==> src/rtl/instr_pkg.sv <==
// Shared opcode constants, execute-branch identifiers and the decoded instruction record
// used by the issue stage and its field decoder.
package instr_pkg;

    localparam logic [4:0] OP_NOP         = 5'd0;
    localparam logic [4:0] OP_MADD        = 5'd1;
    localparam logic [4:0] OP_ADD         = 5'd2;
    localparam logic [4:0] OP_SUB         = 5'd3;
    localparam logic [4:0] OP_MOV         = 5'd4;
    localparam logic [4:0] OP_ABS         = 5'd5;
    localparam logic [4:0] OP_MACZ        = 5'd6;
    localparam logic [4:0] OP_MAC         = 5'd7;
    localparam logic [4:0] OP_MOV_ACC     = 5'd8;
    localparam logic [4:0] OP_DELAY_WRITE = 5'd9;
    localparam logic [4:0] OP_DELAY_READ  = 5'd10;
    localparam logic [4:0] OP_LUT         = 5'd11;
    localparam logic [4:0] OP_MEM_WRITE   = 5'd12;
    localparam logic [4:0] OP_MEM_READ    = 5'd13;

    localparam logic [4:0]  MISC_OPCODE_MIN = OP_ADD;
    localparam int unsigned N_MISC_OPS      = 4;
    localparam int unsigned MISC_OP_W       = $clog2(N_MISC_OPS);

    typedef enum logic [2:0] {
        INSTR_BRANCH_MADD  = 3'd0,
        INSTR_BRANCH_MISC  = 3'd1,
        INSTR_BRANCH_MAC   = 3'd2,
        INSTR_BRANCH_DELAY = 3'd3,
        INSTR_BRANCH_LUT   = 3'd4,
        INSTR_BRANCH_MEM   = 3'd5
    } instr_branch_t;

    localparam int unsigned N_INSTR_BRANCHES = 6;

    typedef struct packed {
        logic       is_reg;
        logic [3:0] idx;
    } operand_t;

    typedef struct packed {
        logic [4:0]           op;
        logic                 fmt;
        operand_t             a;
        operand_t             b;
        operand_t             c;
        logic [3:0]           dest;
        logic [4:0]           shift;
        logic                 sat_dis;
        logic                 shift_disable;
        logic [11:0]          res_addr;
        logic                 a_needed;
        logic                 b_needed;
        logic                 c_needed;
        logic                 accumulator_needed;
        logic                 writes_channel;
        logic                 writes_acc;
        logic                 writes_external;
        instr_branch_t        branch;
        logic [MISC_OP_W-1:0] misc_op;
    } decoded_instr_t;

endpackage

==> src/rtl/instr_field_decode.sv <==
// Purely combinational split of a 32-bit block instruction into the decoded record.
module instr_field_decode
    import instr_pkg::*;
(
    input  logic [31:0]    instr,
    output decoded_instr_t rec
);

    always_comb begin
        rec               = '0;
        rec.op            = instr[4:0];
        rec.fmt           = instr[5];
        rec.a             = instr[10:6];
        rec.b             = instr[15:11];
        rec.shift_disable = instr[31];
        if (!instr[5]) begin
            rec.c       = instr[20:16];
            rec.dest    = instr[24:21];
            rec.shift   = instr[29:25];
            rec.sat_dis = instr[30];
        end else begin
            rec.dest     = instr[19:16];
            rec.res_addr = instr[31:20];
        end
        rec.misc_op = MISC_OP_W'(instr[4:0] - MISC_OPCODE_MIN);
        rec.branch  = INSTR_BRANCH_MISC;

        // Unlisted opcodes decode as a NOP: no operands, no writes.
        case (instr[4:0])
            OP_MADD: begin
                rec.a_needed = 1'b1; rec.b_needed = 1'b1; rec.c_needed = 1'b1;
                rec.writes_channel = 1'b1;
                rec.branch = INSTR_BRANCH_MADD;
            end
            OP_ADD, OP_SUB: begin
                rec.a_needed = 1'b1; rec.b_needed = 1'b1;
                rec.writes_channel = 1'b1;
            end
            OP_MOV, OP_ABS: begin
                rec.a_needed = 1'b1;
                rec.writes_channel = 1'b1;
            end
            OP_MACZ, OP_MAC: begin
                rec.a_needed = 1'b1; rec.b_needed = 1'b1;
                rec.writes_acc = 1'b1;
                rec.branch = INSTR_BRANCH_MAC;
            end
            OP_MOV_ACC: begin
                rec.accumulator_needed = 1'b1;
                rec.writes_channel = 1'b1;
                rec.branch = INSTR_BRANCH_MAC;
            end
            OP_DELAY_WRITE: begin
                rec.a_needed = 1'b1;
                rec.writes_external = 1'b1;
                rec.branch = INSTR_BRANCH_DELAY;
            end
            OP_DELAY_READ: begin
                rec.writes_channel = 1'b1;
                rec.branch = INSTR_BRANCH_DELAY;
            end
            OP_LUT: begin
                rec.a_needed = 1'b1;
                rec.writes_channel = 1'b1;
                rec.branch = INSTR_BRANCH_LUT;
            end
            OP_MEM_WRITE: begin
                rec.a_needed = 1'b1; rec.b_needed = 1'b1;
                rec.writes_external = 1'b1;
                rec.branch = INSTR_BRANCH_MEM;
            end
            OP_MEM_READ: begin
                rec.a_needed = 1'b1;
                rec.writes_channel = 1'b1;
                rec.branch = INSTR_BRANCH_MEM;
            end
            default: ;
        endcase
    end

endmodule

==> src/rtl/instr_issue_stage.sv <==
// Registered issue stage: one holding register, channel-register scoreboard and an
// in-flight accumulator-writer counter gating when a decoded record may leave.
module instr_issue_stage
    import instr_pkg::*;
#(
    parameter int unsigned  DATA_WIDTH   = 16,
    parameter int unsigned  N_REGS       = 16,
    parameter int unsigned  ACC_PEND_MAX = 7,
    parameter bit           SB_ENABLE    = 1'b1,
    localparam int unsigned REG_W        = $clog2(N_REGS),
    localparam int unsigned ACC_W        = $clog2(ACC_PEND_MAX + 1)
) (
    input  logic             clk,
    input  logic             reset,
    input  logic             in_valid,
    output logic             in_ready,
    input  logic [31:0]      instr,
    input  logic             flush,
    output logic             out_valid,
    input  logic             out_ready,
    output decoded_instr_t   out_rec,
    input  logic             wb_valid,
    input  logic [REG_W-1:0] wb_dest,
    input  logic             acc_done,
    output logic [15:0]      stall_cnt
);

    // The 32-bit encoding carries 4-bit register indices.
    if (N_REGS < 2 || N_REGS > 16 || DATA_WIDTH == 0) begin : g_bad_params
        $error("instr_issue_stage: unsupported N_REGS or DATA_WIDTH");
    end

    decoded_instr_t    dec_rec;
    decoded_instr_t    hold_rec;
    logic              hold_v, hold_v_d;
    logic [N_REGS-1:0] sb, sb_d;
    logic [ACC_W-1:0]  acc_pend, acc_d;
    logic              raw, waw, acc_hz, acc_ovf, hazard;
    logic              issue, accept, acc_inc, acc_dec;

    instr_field_decode u_decode (
        .instr (instr),
        .rec   (dec_rec)
    );

    assign raw = (hold_rec.a_needed & hold_rec.a.is_reg & sb[hold_rec.a.idx[REG_W-1:0]])
               | (hold_rec.b_needed & hold_rec.b.is_reg & sb[hold_rec.b.idx[REG_W-1:0]])
               | (hold_rec.c_needed & hold_rec.c.is_reg & sb[hold_rec.c.idx[REG_W-1:0]]);
    assign waw     = hold_rec.writes_channel & sb[hold_rec.dest[REG_W-1:0]];
    assign acc_hz  = hold_rec.accumulator_needed & (acc_pend != '0);
    assign acc_ovf = hold_rec.writes_acc & (acc_pend == ACC_W'(ACC_PEND_MAX));
    assign hazard  = SB_ENABLE && (raw || waw || acc_hz || acc_ovf);

    assign out_valid = hold_v & ~hazard;
    assign issue     = out_valid & out_ready;
    assign in_ready  = ~hold_v | issue;
    assign accept    = in_valid & in_ready & ~flush;
    assign out_rec   = hold_rec;

    assign acc_inc = issue & hold_rec.writes_acc;
    assign acc_dec = acc_done & (acc_pend != '0);

    always_comb begin
        hold_v_d = hold_v;
        sb_d     = sb;
        acc_d    = acc_pend;
        if (issue)  hold_v_d = 1'b0;
        if (accept) hold_v_d = 1'b1;
        // Retire clears first so a same-cycle issue to the same register wins.
        if (wb_valid) sb_d[wb_dest] = 1'b0;
        if (issue && hold_rec.writes_channel) sb_d[hold_rec.dest[REG_W-1:0]] = 1'b1;
        if (acc_inc && !acc_dec)      acc_d = acc_pend + 1'b1;
        else if (acc_dec && !acc_inc) acc_d = acc_pend - 1'b1;
        if (flush) begin
            hold_v_d = 1'b0;
            sb_d     = '0;
            acc_d    = '0;
        end
    end

    always_ff @(posedge clk) begin
        if (reset) begin
            hold_v    <= 1'b0;
            hold_rec  <= '0;
            sb        <= '0;
            acc_pend  <= '0;
            stall_cnt <= '0;
        end else begin
            hold_v   <= hold_v_d;
            sb       <= sb_d;
            acc_pend <= acc_d;
            if (accept) hold_rec <= dec_rec;
            if (hold_v && hazard && stall_cnt != '1) stall_cnt <= stall_cnt + 16'd1;
        end
    end

endmodule
==> config.mk <==
export PLATFORM = ihp-sg13g2
export DESIGN_NAME = instr_issue_stage
export DESIGN_NICKNAME = d
export VERILOG_FILES = /design/src/rtl/instr_pkg.sv /design/src/rtl/instr_field_decode.sv /design/src/rtl/instr_issue_stage.sv
export SDC_FILE = /design/constraint.sdc
export NUM_CORES = 1
export LEC_CHECK = 0
export CORE_MARGIN = 20
export CORE_UTILIZATION = 63
export CTS_CLUSTER_DIAMETER = 80
export DETAILED_ROUTE_END_ITERATION = 12
export DONT_BUFFER_PORTS = 1
export HOLD_SLACK_MARGIN = 0.1
export PLACE_DENSITY = 0.79
export SLEW_MARGIN = 20
export SYNTH_ARGS = -nofsm -noshare
export SYNTH_HDL_FRONTEND = slang
export SYNTH_SLANG_ARGS = --single-unit
==> constraint.sdc <==
create_clock -name clk -period 2.23 [get_ports clk]
set_input_delay 0.446 -clock clk [delete_from_list [all_inputs] [get_ports clk]]
set_output_delay 0.446 -clock clk [all_outputs]
set_load 0.01 [all_outputs]
==> flow_summary.html, run 1 <==
<table>
<tr><th>Metric</th><th>Value</th></tr>
<tr><th colspan="2">Timing</th></tr>
<tr><td>RSZ-0062 raised after global routing</td><td>no</td></tr>
<tr><td>Count of endpoints failing hold in the final timing report</td><td>0</td></tr>
<tr><td>Max Transition Viols Final</td><td>0</td></tr>
<tr><td>Upper clock frequency limit</td><td>0.473 GHz</td></tr>
<tr><td>Setup Total Neg Slack</td><td>0 ns</td></tr>
<tr><td>Tightest Pin Transition</td><td>0.320 ns</td></tr>
<tr><td>Final period demand of the worst path</td><td>2.12 ns</td></tr>
<tr><td>Slew headroom</td><td>87.2%</td></tr>
<tr><td>Final Cycle Share</td><td>94.9%</td></tr>
<tr><td>Max-fanout violation count</td><td>1</td></tr>
<tr><td>Clock skew</td><td>0.00788 ns</td></tr>
<tr><td>Total of endpoints with negative setup slack in the final report</td><td>0</td></tr>
<tr><th colspan="2">GRT</th></tr>
<tr><td>Pin count of the biggest net entering global routing</td><td>75</td></tr>
<tr><td>Final global-route overflow total</td><td>0</td></tr>
<tr><td>Vias in the first global route</td><td>4,188</td></tr>
<tr><td>Antenna violations before repair</td><td>0</td></tr>
<tr><td>Aggregate global-route resource usage</td><td>9.79%</td></tr>
<tr><td>First-pass GRT wire length</td><td>29.0 mm</td></tr>
<tr><th colspan="2">Synthesis</th></tr>
<tr><td>Number of flip-flops and latches in the synthesized netlist</td><td>91</td></tr>
<tr><td>Cells after Synth</td><td>581</td></tr>
<tr><td>YS warnings</td><td>1</td></tr>
<tr><td>Avg Cell Area, Syn</td><td>16.4 µm²</td></tr>
<tr><td>Post-synthesis sequential area ratio</td><td>46.8%</td></tr>
<tr><td>Yosys cell types</td><td>34</td></tr>
<tr><td>Top_reg_cell synth</td><td>dfrbpq_1</td></tr>
<tr><td>Syn Std Cell Area</td><td>0.00952 mm²</td></tr>
<tr><th colspan="2">Clock tree</th></tr>
<tr><td>TritonCTS clock tree</td><td>done</td></tr>
<tr><td>Level count of the clock H-tree</td><td>4</td></tr>
<tr><td>Clock transition at path regs</td><td>0.03 ns</td></tr>
<tr><td>Source-to-sink clock delay at the later pin of the worst-skew pair</td><td>0.34 ns</td></tr>
<tr><td>Number of buffers inserted by hold repair at cts</td><td>0</td></tr>
<tr><td>Clk buf depth</td><td>2</td></tr>
<tr><td>Number of clock sinks</td><td>91</td></tr>
<tr><td>Root Buffer Master</td><td>buf_4</td></tr>
<tr><td>TritonCTS buffer count</td><td>17</td></tr>
<tr><th colspan="2">Finish</th></tr>
<tr><td>Area added between synthesis and finish</td><td>8.08%</td></tr>
<tr><td>Diodes inserted</td><td>0</td></tr>
<tr><td>Total Nets Final</td><td>721</td></tr>
<tr><td>Share of final-layout standard cells stronger than drive strength 1</td><td>4.11%</td></tr>
<tr><td>Layout Cells excl Fill</td><td>681</td></tr>
<tr><th colspan="2">Worst setup path</th></tr>
<tr><td>Worst setup EP type</td><td>output pin</td></tr>
<tr><td>Critical path cell sequence</td><td>mux4_1, nand4_1, nand4_1, or3_1, or4_1, nand2_1</td></tr>
<tr><td>Count of buffer and inverter cells on the critical path</td><td>0</td></tr>
<tr><td>Category of the worst setup path launch point</td><td>register</td></tr>
<tr><td>Slowest stage delay, CP</td><td>0.31 ns</td></tr>
<tr><td>Data required, critical path</td><td>1.78 ns</td></tr>
<tr><td>Worst flop-to-flop path endpoint</td><td>out_rec[49]</td></tr>
<tr><td>Setup slack of the worst register-to-register path</td><td>0.18 ns</td></tr>
<tr><td>Depth of the worst register-to-register path</td><td>11</td></tr>
<tr><td>Critical-path top delay cell</td><td>dfrbpq_1</td></tr>
<tr><td>Crit Reg-Reg Startpoint</td><td>out_rec[34]</td></tr>
<tr><td>Crit path max-delay family</td><td>simple AND/OR/NAND/NOR gates</td></tr>
<tr><td>Highest net fanout along the worst path</td><td>7</td></tr>
<tr><td>Most common cell type on the critical path</td><td>nand4_1</td></tr>
<tr><td>Critical path arrival</td><td>1.67 ns</td></tr>
<tr><td>Worst setup path category</td><td>reg -&gt; out</td></tr>
<tr><th colspan="2">Floorplanning</th></tr>
<tr><td>Cell row count</td><td>31</td></tr>
<tr><td>Effective utilization at floorplan</td><td>66.4%</td></tr>
<tr><td>Total Die Area</td><td>0.0266 mm²</td></tr>
<tr><td>Well tap count</td><td>0</td></tr>
<tr><td>Width of the die</td><td>163 µm</td></tr>
<tr><td>Num ports</td><td>117</td></tr>
<tr><td>Chip Height</td><td>163 µm</td></tr>
<tr><td>Core area</td><td>0.0143 mm²</td></tr>
<tr><th colspan="2">Pwr</th></tr>
<tr><td>Psw</td><td>0.512 mW</td></tr>
<tr><td>Pwr/cell area</td><td>330 mW/mm²</td></tr>
<tr><td>Leak pwr</td><td>295 nW</td></tr>
<tr><td>Power Internal</td><td>2.88 mW</td></tr>
<tr><td>Switching part of the total power</td><td>15.1%</td></tr>
<tr><td>Clock power share</td><td>27.7%</td></tr>
<tr><td>Maximum vdd drop</td><td>5970 µV</td></tr>
<tr><td>Sequential power share</td><td>67.4%</td></tr>
<tr><td>Share of total power in combinational logic</td><td>4.9%</td></tr>
<tr><th colspan="2">Route</th></tr>
<tr><td>Amount of wire on Metal4 after detailed routing</td><td>994 µm</td></tr>
<tr><td>Metal3 layer wire length in the routed design</td><td>7.84 mm</td></tr>
<tr><td>DRC violation total after the first TritonRoute iteration</td><td>295</td></tr>
<tr><td>Avg WL per Cell</td><td>27.7 µm</td></tr>
<tr><td>WL Metal2</td><td>10.0 mm</td></tr>
<tr><td>Remaining routing DRC violations</td><td>0</td></tr>
<tr><td>Router iterations before antenna repair</td><td>4</td></tr>
<tr><td>Post-route antenna net violation count</td><td>0</td></tr>
<tr><td>Via-per-instance ratio</td><td>6.28</td></tr>
<tr><td>Overall routed net length</td><td>18.8 mm</td></tr>
<tr><td>Total number of vias</td><td>4,275</td></tr>
<tr><th colspan="2">Min path</th></tr>
<tr><td>Cell depth of the worst hold path</td><td>1</td></tr>
<tr><td>Endpoint of the worst hold-timing path</td><td>stall_cnt[3]</td></tr>
<tr><td>Path class of the lowest-slack min-delay path</td><td>in -&gt; reg</td></tr>
<tr><td>Start point of the worst hold path</td><td>reset</td></tr>
<tr><th colspan="2">Run status</th></tr>
<tr><td>Result of the run</td><td>finished, violations left</td></tr>
<tr><td>Violated checks</td><td>fanout limit</td></tr>
<tr><th colspan="2">Placed design</th></tr>
<tr><td>DP Wirelength</td><td>14.8 mm</td></tr>
<tr><td>Routability congestion estimate</td><td>0.532</td></tr>
<tr><td>Number of port buffers</td><td>0</td></tr>
<tr><td>Dpl cells</td><td>657</td></tr>
<tr><th colspan="2">Flow run</th></tr>
<tr><td>MaxCap Viol Count</td><td>0</td></tr>
</table>
## cell type report
cell class                      count  area (µm²)
Sequential cell                    91        4460
Multi-Input combinational cell    432        4420
Fill cell                         684        4050
Tie cell                           91         660
Clock buffer                       17         392
Timing Repair Buffer               35         279
Inverter                           10        54.4
Clock inverter                      5        27.2
## Yosys cell counts (all sizes together), types with 2 or more instances
library cell  instances  area share, %
mux2                  9            1.7
and2                 12            1.1
nor3                 11            1.1
a21oi                61            5.9
nand3b               17            2.3
nor4                  4           0.57
nor2b                18            1.7
xnor2                 2           0.30
nand3                57            5.4
or3                   2           0.27
o21ai                26            2.5
nand4                16            1.8
and3                  8            1.1
mux4                 10            4.0
and4                  4           0.61
inv                  10           0.57
or2                   6           0.57
a22oi                 2           0.23
buf                  47            6.2
xor2                 14            2.1
nand2b               65            6.2
dfrbpq               91             47
nor2                 34            2.6
nand2                52            4.0
## metal layers
| layer | vias to the layer above | GRT usage, % | share of wire (%) |
|---|---|---|---|
| Metal1 | 2184 | - | - |
| Metal2 | 1936 | 26.3 | 53 |
| Metal3 | 153 | 14.3 | 42 |
| Metal4 | 2 | 0 | 5.3 |
| Metal5 | - | 0 | 0.021 |
## how the worst max path moves through the flow
stage	slack (ns)	start	cells after the start	end
after floorplan	0.47	out_rec[31]	9	out_valid
after global placement	0.24	out_rec[34]	10	out_rec[5]
after detailed placement	0.16	out_rec[42]	12	out_rec[47]
after CTS	0.009	out_rec[42]	7	out_valid
after global routing	0.003	out_rec[37]	8	in_ready
final	0.11	out_rec[34]	6	in_ready
## metrics by stage
stage	setup WS [ns]	hold WS (ns)	power [mW]	cell area, µm²	utilization (%)
after global placement	0.235	0.324	2.47	9850	68.7
after detailed placement	0.160	0.329	2.47	9850	68.7
after global routing	0.00270	0.172	3.50	10300	71.8
after CTS	0.00854	0.171	3.42	10300	71.6
after floorplan	0.474	0.295	2.48	10200	-
final	0.115	0.174	3.39	10300	71.8
## cells in the final DEF, fill, tap and decap left out, types with 10 or more instances in the layout
master	n
nand4_1	16
buf_1	29
nor3_1	10
and2_1	12
inv_1	15
a21oi_1	60
nor2b_1	18
nand3b_1	17
dfrbpq_1	90
nand3_1	57
nand2_1	52
buf_8	17
nand2b_1	65
mux4_1	10
o21ai_1	26
tiehi	91
nor2_1	33
xor2_1	14
## sequential cells by signal, indices dropped and copies added (netlist names)
signal / flops
sb: 16
out_rec: 55
hold_v: 1
acc_pend: 3
stall_cnt: 16
## kinds of logic after synthesis
kind of cell | Yosys count | synth area share [%]
other | 1 | 0.0762
buffers and inverters | 57 | 6.74
AO/OA/AOI/OAI | 90 | 8.72
multiplexers | 19 | 5.72
AND/OR/NAND/NOR | 307 | 29.5
XOR/XNOR | 16 | 2.44
flip-flops | 91 | 46.8
## repair_timing
item | CTS | global route
setup endpoints to repair | 0 | 8
setup buffers | 0 | 2
resized for setup | 0 | 3
## power groups by stage
stage / Clock, mW / Sequential [mW] / Combinational (mW)
6_report: 0.941 / 2.29 / 0.166
5_1_grt: 1.03 / 2.29 / 0.183
4_1_cts: 0.970 / 2.29 / 0.162
3_5_place_dp: 0 / 2.31 / 0.161
3_3_place_gp: 0 / 2.31 / 0.157
2_1_floorplan: 0 / 2.29 / 0.185
Note: power is estimated with default switching activity, not from simulation.
==> run 2, diff against run 1 <==
--- a/config.mk
+++ b/config.mk
@@ -11,6 +11,7 @@
 export DETAILED_ROUTE_END_ITERATION = 12
 export DONT_BUFFER_PORTS = 1
 export HOLD_SLACK_MARGIN = 0.1
+export MAX_ROUTING_LAYER = Metal4
 export PLACE_DENSITY = 0.79
 export SLEW_MARGIN = 20
 export SYNTH_ARGS = -nofsm -noshare
==> flow_summary.html, run 2 (synthesized netlist as in run 1, its figures left out) <==
<table>
<tr><th>Metric</th><th>Value</th></tr>
<tr><th colspan="2">Run status</th></tr>
<tr><td>Result of the run</td><td>finished, violations left</td></tr>
<tr><td>Violated checks</td><td>fanout limit</td></tr>
<tr><th colspan="2">Timing</th></tr>
<tr><td>Tightest Pin Transition</td><td>0.318 ns</td></tr>
<tr><td>Upper clock frequency limit</td><td>0.475 GHz</td></tr>
<tr><td>Final Cycle Share</td><td>94.5%</td></tr>
<tr><td>Max Transition Viols Final</td><td>0</td></tr>
<tr><td>Worst Slack Setup Final</td><td>0.123 ns</td></tr>
<tr><td>Final period demand of the worst path</td><td>2.11 ns</td></tr>
<tr><td>Clock skew</td><td>0.00800 ns</td></tr>
<tr><td>Count of endpoints failing hold in the final timing report</td><td>0</td></tr>
<tr><td>Slew headroom</td><td>87.3%</td></tr>
<tr><td>Total of endpoints with negative setup slack in the final report</td><td>0</td></tr>
<tr><td>Max-fanout violation count</td><td>1</td></tr>
<tr><th colspan="2">Finish</th></tr>
<tr><td>Largest register FFs</td><td>55</td></tr>
<tr><td>Area added between synthesis and finish</td><td>8.02%</td></tr>
<tr><td>Commonest cells after routing, fill and taps aside</td><td>tiehi, dfrbpq_1, nand2b_1, a21oi_1, nand3_1</td></tr>
<tr><td>Layout Cells excl Fill</td><td>680</td></tr>
<tr><td>Most frequent standard cell in the layout excluding fill and tap cells</td><td>tiehi</td></tr>
<tr><td>Share of final-layout standard cells stronger than drive strength 1</td><td>4.26%</td></tr>
<tr><td>Number of inserted filler cells in the final layout</td><td>684</td></tr>
<tr><td>Diodes inserted</td><td>0</td></tr>
<tr><td>Total Nets Final</td><td>720</td></tr>
<tr><th colspan="2">Clock tree</th></tr>
<tr><td>TritonCTS buffer count</td><td>17</td></tr>
<tr><td>TritonCTS clock tree</td><td>done</td></tr>
<tr><td>Clk buf depth</td><td>2</td></tr>
<tr><td>Source-to-sink clock delay at the later pin of the worst-skew pair</td><td>0.34 ns</td></tr>
<tr><td>Root Buffer Master</td><td>buf_4</td></tr>
<tr><td>Number of buffers inserted by hold repair at cts</td><td>0</td></tr>
<tr><td>Level count of the clock H-tree</td><td>4</td></tr>
<tr><td>Clock transition at path regs</td><td>0.03 ns</td></tr>
<tr><td>Number of clock sinks</td><td>91</td></tr>
<tr><th colspan="2">Worst setup path</th></tr>
<tr><td>Data required, critical path</td><td>1.78 ns</td></tr>
<tr><td>Depth of the worst register-to-register path</td><td>12</td></tr>
<tr><td>Highest net fanout along the worst path</td><td>8</td></tr>
<tr><td>Slowest stage delay, CP</td><td>0.22 ns</td></tr>
<tr><td>Category of the worst setup path launch point</td><td>register</td></tr>
<tr><td>Critical-path top delay cell</td><td>dfrbpq_1</td></tr>
<tr><td>Critical path arrival</td><td>1.66 ns</td></tr>
<tr><td>Worst setup EP type</td><td>output pin</td></tr>
<tr><td>Critical path cell sequence</td><td>buf_1, buf_1, nand2_1, nand3_1, nand4_1, a22oi_1, or4_1, nand2_1</td></tr>
<tr><td>Worst setup path category</td><td>reg -&gt; out</td></tr>
<tr><th colspan="2">Placed design</th></tr>
<tr><td>Placement-stage worst setup slack</td><td>0.160 ns</td></tr>
<tr><td>DP Wirelength</td><td>14.8 mm</td></tr>
<tr><td>Number of port buffers</td><td>0</td></tr>
<tr><td>Dpl cells</td><td>657</td></tr>
<tr><td>Routability congestion estimate</td><td>0.662</td></tr>
<tr><th colspan="2">GRT</th></tr>
<tr><td>Aggregate global-route resource usage</td><td>13.6%</td></tr>
<tr><td>Pin count of the biggest net entering global routing</td><td>75</td></tr>
<tr><td>Antenna violations before repair</td><td>0</td></tr>
<tr><td>Vias in the first global route</td><td>4,226</td></tr>
<tr><td>Final global-route overflow total</td><td>0</td></tr>
<tr><td>First-pass GRT wire length</td><td>29.1 mm</td></tr>
<tr><th colspan="2">Pwr</th></tr>
<tr><td>Maximum vdd drop</td><td>6010 µV</td></tr>
<tr><td>Switching part of the total power</td><td>15.2%</td></tr>
<tr><td>Leak pwr</td><td>296 nW</td></tr>
<tr><td>Psw</td><td>0.517 mW</td></tr>
<tr><td>Clock power share</td><td>27.8%</td></tr>
<tr><td>Share of total power in combinational logic</td><td>4.9%</td></tr>
<tr><td>Power Internal</td><td>2.88 mW</td></tr>
<tr><td>Sequential power share</td><td>67.3%</td></tr>
<tr><td>Pwr/cell area</td><td>330 mW/mm²</td></tr>
<tr><th colspan="2">Route</th></tr>
<tr><td>Remaining routing DRC violations</td><td>0</td></tr>
<tr><td>Overall routed net length</td><td>18.9 mm</td></tr>
<tr><td>Via-per-instance ratio</td><td>6.27</td></tr>
<tr><td>DRC violation total after the first TritonRoute iteration</td><td>333</td></tr>
<tr><td>Avg WL per Cell</td><td>27.8 µm</td></tr>
<tr><td>Total number of vias</td><td>4,265</td></tr>
<tr><td>Router iterations before antenna repair</td><td>4</td></tr>
<tr><td>Post-route antenna net violation count</td><td>0</td></tr>
<tr><th colspan="2">Floorplanning</th></tr>
<tr><td>Num ports</td><td>117</td></tr>
<tr><td>Cell row count</td><td>31</td></tr>
<tr><td>Chip Height</td><td>163 µm</td></tr>
<tr><td>Well tap count</td><td>0</td></tr>
<tr><td>Total Die Area</td><td>0.0266 mm²</td></tr>
<tr><td>Core area</td><td>0.0143 mm²</td></tr>
<tr><td>Effective utilization at floorplan</td><td>66.4%</td></tr>
<tr><td>Width of the die</td><td>163 µm</td></tr>
<tr><th colspan="2">Min path</th></tr>
<tr><td>Cell depth of the worst hold path</td><td>1</td></tr>
<tr><td>Path class of the lowest-slack min-delay path</td><td>in -&gt; reg</td></tr>
<tr><th colspan="2">Flow run</th></tr>
<tr><td>MaxCap Viol Count</td><td>0</td></tr>
</table>
[run 2: power groups by stage]
stage               registers (mW)  clock network (mW)  logic, mW
floorplan                     2.29                   0      0.185
global placement              2.31                   0      0.157
detailed placement            2.31                   0      0.161
CTS                           2.29               0.970      0.162
global route                  2.29                1.03      0.183
finish                        2.29               0.946      0.166
[run 2: worst max-delay path, delay by kind of cell (launching register included)]
family,cells,cell delay (ns)
buffers and inverters,2,0.31
flip-flops,1,0.22
AO/OA/AOI/OAI,1,0.21
AND/OR/NAND/NOR,5,0.56
[run 2: per-stage QoR]
step,cell area [µm²],power (mW),hold slack [ns],util (%),setup TNS (ns)
finish,10300,3.40,0.171,71.7,0
floorplan,10200,2.48,0.295,-,0
global route,10300,3.50,0.176,71.7,-0.00903
CTS,10300,3.42,0.171,71.6,0
global placement,9850,2.47,0.324,68.7,0
detailed placement,9850,2.47,0.329,68.7,0
[run 2: area by class of cell]
cell class | instances | area (µm²) | area share, %
clock inverters | 5 | 27.2 | 0.265
tie cells | 91 | 660 | 6.42
inverters | 10 | 54.4 | 0.529
repair buffers | 34 | 272 | 2.65
multi-input cells | 432 | 4420 | 43.0
clock buffers | 17 | 392 | 3.81
flip-flops and latches | 91 | 4460 | 43.4
[run 2: path summary, 6_finish.rpt]
kind,start,slack (ns),endpoint
worst max register to register,out_rec[37],0.20,stall_cnt[8]
worst min register to register,out_rec[28],0.33,out_rec[28]
worst min-delay path,reset,0.17,stall_cnt[3]
worst max-delay path,out_rec[37],0.12,in_ready
[run 2: repair_timing]
item                                    in CTS  in global routing
resized for setup                            0                  4
endpoints found under the setup margin       0                  7
setup buffers                                0                  1
[run 2: routing by layer]
layer / wire, µm / part of all wire [%] / vias to the layer above / track usage [%]
Metal1: - / - / 2183 / -
Metal2: 10300 / 54 / 1938 / 26.3
Metal3: 7820 / 41 / 144 / 14.3
Metal4: 780 / 4.1 / 0 / 0
Metal5: 0 / 0 / - / -
==> run 3, diff against run 2 <==
--- a/config.mk
+++ b/config.mk
@@ -5,6 +5,7 @@
 export SDC_FILE = /design/constraint.sdc
 export NUM_CORES = 1
 export LEC_CHECK = 0
+export CORE_ASPECT_RATIO = 1.5
 export CORE_MARGIN = 20
 export CORE_UTILIZATION = 63
 export CTS_CLUSTER_DIAMETER = 80
@@ -13,7 +14,7 @@
 export HOLD_SLACK_MARGIN = 0.1
 export MAX_ROUTING_LAYER = Metal4
 export PLACE_DENSITY = 0.79
-export SLEW_MARGIN = 20
+export RECOVER_POWER = 50
 export SYNTH_ARGS = -nofsm -noshare
 export SYNTH_HDL_FRONTEND = slang
 export SYNTH_SLANG_ARGS = --single-unit
==> flow_summary.html, run 3 (synthesized netlist as in run 1, its figures left out) <==
<table>
<tr><th>Metric</th><th>Value</th></tr>
<tr><th colspan="2">Timing</th></tr>
<tr><td>Slew headroom</td><td>78.0%</td></tr>
<tr><td>Final Cycle Share</td><td>90.8%</td></tr>
<tr><td>RSZ-0062 raised after global routing</td><td>no</td></tr>
<tr><td>Upper clock frequency limit</td><td>0.494 GHz</td></tr>
<tr><td>Count of endpoints failing hold in the final timing report</td><td>0</td></tr>
<tr><td>Tightest Pin Transition</td><td>0.551 ns</td></tr>
<tr><td>Max-fanout violation count</td><td>1</td></tr>
<tr><td>Total of endpoints with negative setup slack in the final report</td><td>0</td></tr>
<tr><td>Setup Total Neg Slack</td><td>0 ns</td></tr>
<tr><td>Worst Slack Setup Final</td><td>0.205 ns</td></tr>
<tr><td>Max Transition Viols Final</td><td>0</td></tr>
<tr><td>Final period demand of the worst path</td><td>2.03 ns</td></tr>
<tr><td>Clock skew</td><td>0.00532 ns</td></tr>
<tr><th colspan="2">Clock tree</th></tr>
<tr><td>Number of buffers inserted by hold repair at cts</td><td>0</td></tr>
<tr><td>TritonCTS clock tree</td><td>done</td></tr>
<tr><td>TritonCTS buffer count</td><td>17</td></tr>
<tr><td>Root Buffer Master</td><td>buf_8</td></tr>
<tr><td>Source-to-sink clock delay at the later pin of the worst-skew pair</td><td>0.29 ns</td></tr>
<tr><td>Clock transition at path regs</td><td>0.03 ns</td></tr>
<tr><td>Number of gates resized after CTS</td><td>0</td></tr>
<tr><td>Number of buffers added for setup after CTS</td><td>0</td></tr>
<tr><td>Clk buf depth</td><td>2</td></tr>
<tr><td>Level count of the clock H-tree</td><td>4</td></tr>
<tr><td>Number of clock sinks</td><td>91</td></tr>
<tr><th colspan="2">GRT</th></tr>
<tr><td>First-pass GRT wire length</td><td>29.6 mm</td></tr>
<tr><td>Vias in the first global route</td><td>4,212</td></tr>
<tr><td>Final global-route overflow total</td><td>0</td></tr>
<tr><td>Pin count of the biggest net entering global routing</td><td>75</td></tr>
<tr><td>Antenna violations before repair</td><td>0</td></tr>
<tr><td>Aggregate global-route resource usage</td><td>13.9%</td></tr>
<tr><th colspan="2">Route</th></tr>
<tr><td>Router iterations before antenna repair</td><td>5</td></tr>
<tr><td>Via-per-instance ratio</td><td>6.40</td></tr>
<tr><td>DRC violation total after the first TritonRoute iteration</td><td>292</td></tr>
<tr><td>Avg WL per Cell</td><td>28.6 µm</td></tr>
<tr><td>Post-route antenna net violation count</td><td>0</td></tr>
<tr><td>Total number of vias</td><td>4,333</td></tr>
<tr><td>Remaining routing DRC violations</td><td>0</td></tr>
<tr><td>Overall routed net length</td><td>19.3 mm</td></tr>
<tr><th colspan="2">Finish</th></tr>
<tr><td>Commonest cells after routing, fill and taps aside</td><td>tiehi, dfrbpq_1, nand2b_1, a21oi_1, nand3_1</td></tr>
<tr><td>Share of final-layout standard cells stronger than drive strength 1</td><td>3.84%</td></tr>
<tr><td>Diodes inserted</td><td>0</td></tr>
<tr><td>Number of inserted filler cells in the final layout</td><td>673</td></tr>
<tr><td>Largest register FFs</td><td>55</td></tr>
<tr><td>Area used by multi-input combinational logic</td><td>0.00440 mm²</td></tr>
<tr><td>Area added between synthesis and finish</td><td>11.3%</td></tr>
<tr><td>Reg area</td><td>0.00446 mm²</td></tr>
<tr><td>Most frequent standard cell in the layout excluding fill and tap cells</td><td>tiehi</td></tr>
<tr><td>Total Nets Final</td><td>717</td></tr>
<tr><th colspan="2">Floorplanning</th></tr>
<tr><td>Core area</td><td>0.0147 mm²</td></tr>
<tr><td>Cell row count</td><td>39</td></tr>
<tr><td>Num ports</td><td>117</td></tr>
<tr><td>Well tap count</td><td>0</td></tr>
<tr><td>Total Die Area</td><td>0.0268 mm²</td></tr>
<tr><td>Effective utilization at floorplan</td><td>64.7%</td></tr>
<tr><td>Chip Height</td><td>191 µm</td></tr>
<tr><td>Width of the die</td><td>140 µm</td></tr>
<tr><th colspan="2">Pwr</th></tr>
<tr><td>Power Internal</td><td>3.42 mW</td></tr>
<tr><td>Pwr/cell area</td><td>380 mW/mm²</td></tr>
<tr><td>Maximum vdd drop</td><td>3390 µV</td></tr>
<tr><td>Leak pwr</td><td>309 nW</td></tr>
<tr><td>Clock power share</td><td>39.0%</td></tr>
<tr><td>Psw</td><td>0.610 mW</td></tr>
<tr><td>Share of total power in combinational logic</td><td>4.2%</td></tr>
<tr><td>Switching part of the total power</td><td>15.1%</td></tr>
<tr><td>Sequential power share</td><td>56.9%</td></tr>
<tr><th colspan="2">Placed design</th></tr>
<tr><td>Placement-stage worst setup slack</td><td>0.155 ns</td></tr>
<tr><td>Routability congestion estimate</td><td>0.706</td></tr>
<tr><td>DP Wirelength</td><td>15.3 mm</td></tr>
<tr><td>Number of port buffers</td><td>0</td></tr>
<tr><th colspan="2">Worst setup path</th></tr>
<tr><td>Setup slack of the worst register-to-register path</td><td>0.20 ns</td></tr>
<tr><td>Critical path cell sequence</td><td>mux4_1, nand2_1, a221oi_1, or3_1, or4_1, a21oi_2, buf_1, buf_1, nand3_1, a21oi_1</td></tr>
<tr><td>Data required, critical path</td><td>2.39 ns</td></tr>
<tr><td>Critical path arrival</td><td>2.19 ns</td></tr>
<tr><td>Worst flop-to-flop path endpoint</td><td>out_rec[14]</td></tr>
<tr><td>Critical-path top delay cell</td><td>dfrbpq_1</td></tr>
<tr><td>Highest net fanout along the worst path</td><td>8</td></tr>
<tr><td>Category of the worst setup path launch point</td><td>register</td></tr>
<tr><td>Slowest stage delay, CP</td><td>0.32 ns</td></tr>
<tr><td>Most common cell type on the critical path</td><td>buf_1</td></tr>
<tr><td>Crit Reg-Reg Startpoint</td><td>out_rec[47]</td></tr>
<tr><td>Critical Path Sink</td><td>out_rec[14]</td></tr>
<tr><td>Worst setup path category</td><td>reg -&gt; reg</td></tr>
<tr><td>Depth of the worst register-to-register path</td><td>10</td></tr>
<tr><td>Worst setup startpoint</td><td>out_rec[47]</td></tr>
<tr><td>Worst setup EP type</td><td>register</td></tr>
<tr><th colspan="2">Flow run</th></tr>
<tr><td>MaxCap Viol Count</td><td>0</td></tr>
<tr><th colspan="2">Run status</th></tr>
<tr><td>Violated checks</td><td>fanout limit</td></tr>
<tr><td>Result of the run</td><td>finished, violations left</td></tr>
<tr><th colspan="2">Min path</th></tr>
<tr><td>Path class of the lowest-slack min-delay path</td><td>in -&gt; reg</td></tr>
</table>
## run 3: cell count changes in the layout (fill, tap and decap cells not counted), sizes merged
cell  change
buf       -3
## run 3: power groups by stage
stage,combinational [mW],clock [mW],sequential (mW)
floorplan,0.185,0,2.29
global placement,0.159,0,2.31
detailed placement,0.163,0,2.31
CTS,0.164,1.60,2.29
global route,0.185,1.66,2.29
finish,0.168,1.57,2.29
## run 3: worst max-delay path, delay by kind of cell, from the launching register on
family | cells | cell delay [ns]
and+or+nand+nor | 4 | 0.56
muxes | 1 | 0.29
AOI/OAI and AO/OA | 3 | 0.36
buffers and inverters | 2 | 0.35
DFF | 1 | 0.32
## run 3: worst min path at each step
stage | startpoint | endpoint | slack, ns | cells past startpoint
after floorplan | sb[13] | sb[13] | 0.29 | 2
after global placement | out_rec[45] | out_rec[45] | 0.33 | 2
after detailed placement | out_rec[45] | out_rec[45] | 0.32 | 2
after CTS | reset | stall_cnt[2] | 0.21 | 1
after global routing | reset | stall_cnt[3] | 0.20 | 1
final | reset | stall_cnt[2] | 0.21 | 1
## run 3: cell type report
class / instances / share of cell area, %
Multi-Input combinational cell: 432 / 41.5
Sequential cell: 91 / 42.1
Tie cell: 91 / 6.23
Clock inverter: 5 / 0.257
Timing Repair Buffer: 31 / 2.36
Inverter: 10 / 0.513
Clock buffer: 17 / 7.07
## run 3: metrics by stage
step                      utilization, %  total power [mW]  cell area (µm²)  hold slack (ns)  std cells
after global routing                72.0              4.14            10600            0.198        677
after detailed placement            66.8              2.47             9840            0.323        655
after global placement              66.8              2.47             9840            0.327        655
final                               72.0              4.03            10600            0.212        677
after CTS                           72.1              4.05            10600            0.208        677
after floorplan                        -              2.48            10200            0.295        671
## run 3: per-layer routing
layer | part of all wire [%] | wire (µm) | GRT usage, % | vias up
Metal5 | 0 | 0 | - | -
Metal4 | 6.3 | 1210 | 1.08 | 0
Metal3 | 41 | 7970 | 14.2 | 169
Metal2 | 53 | 10200 | 26.4 | 1982
Metal1 | - | - | - | 2182
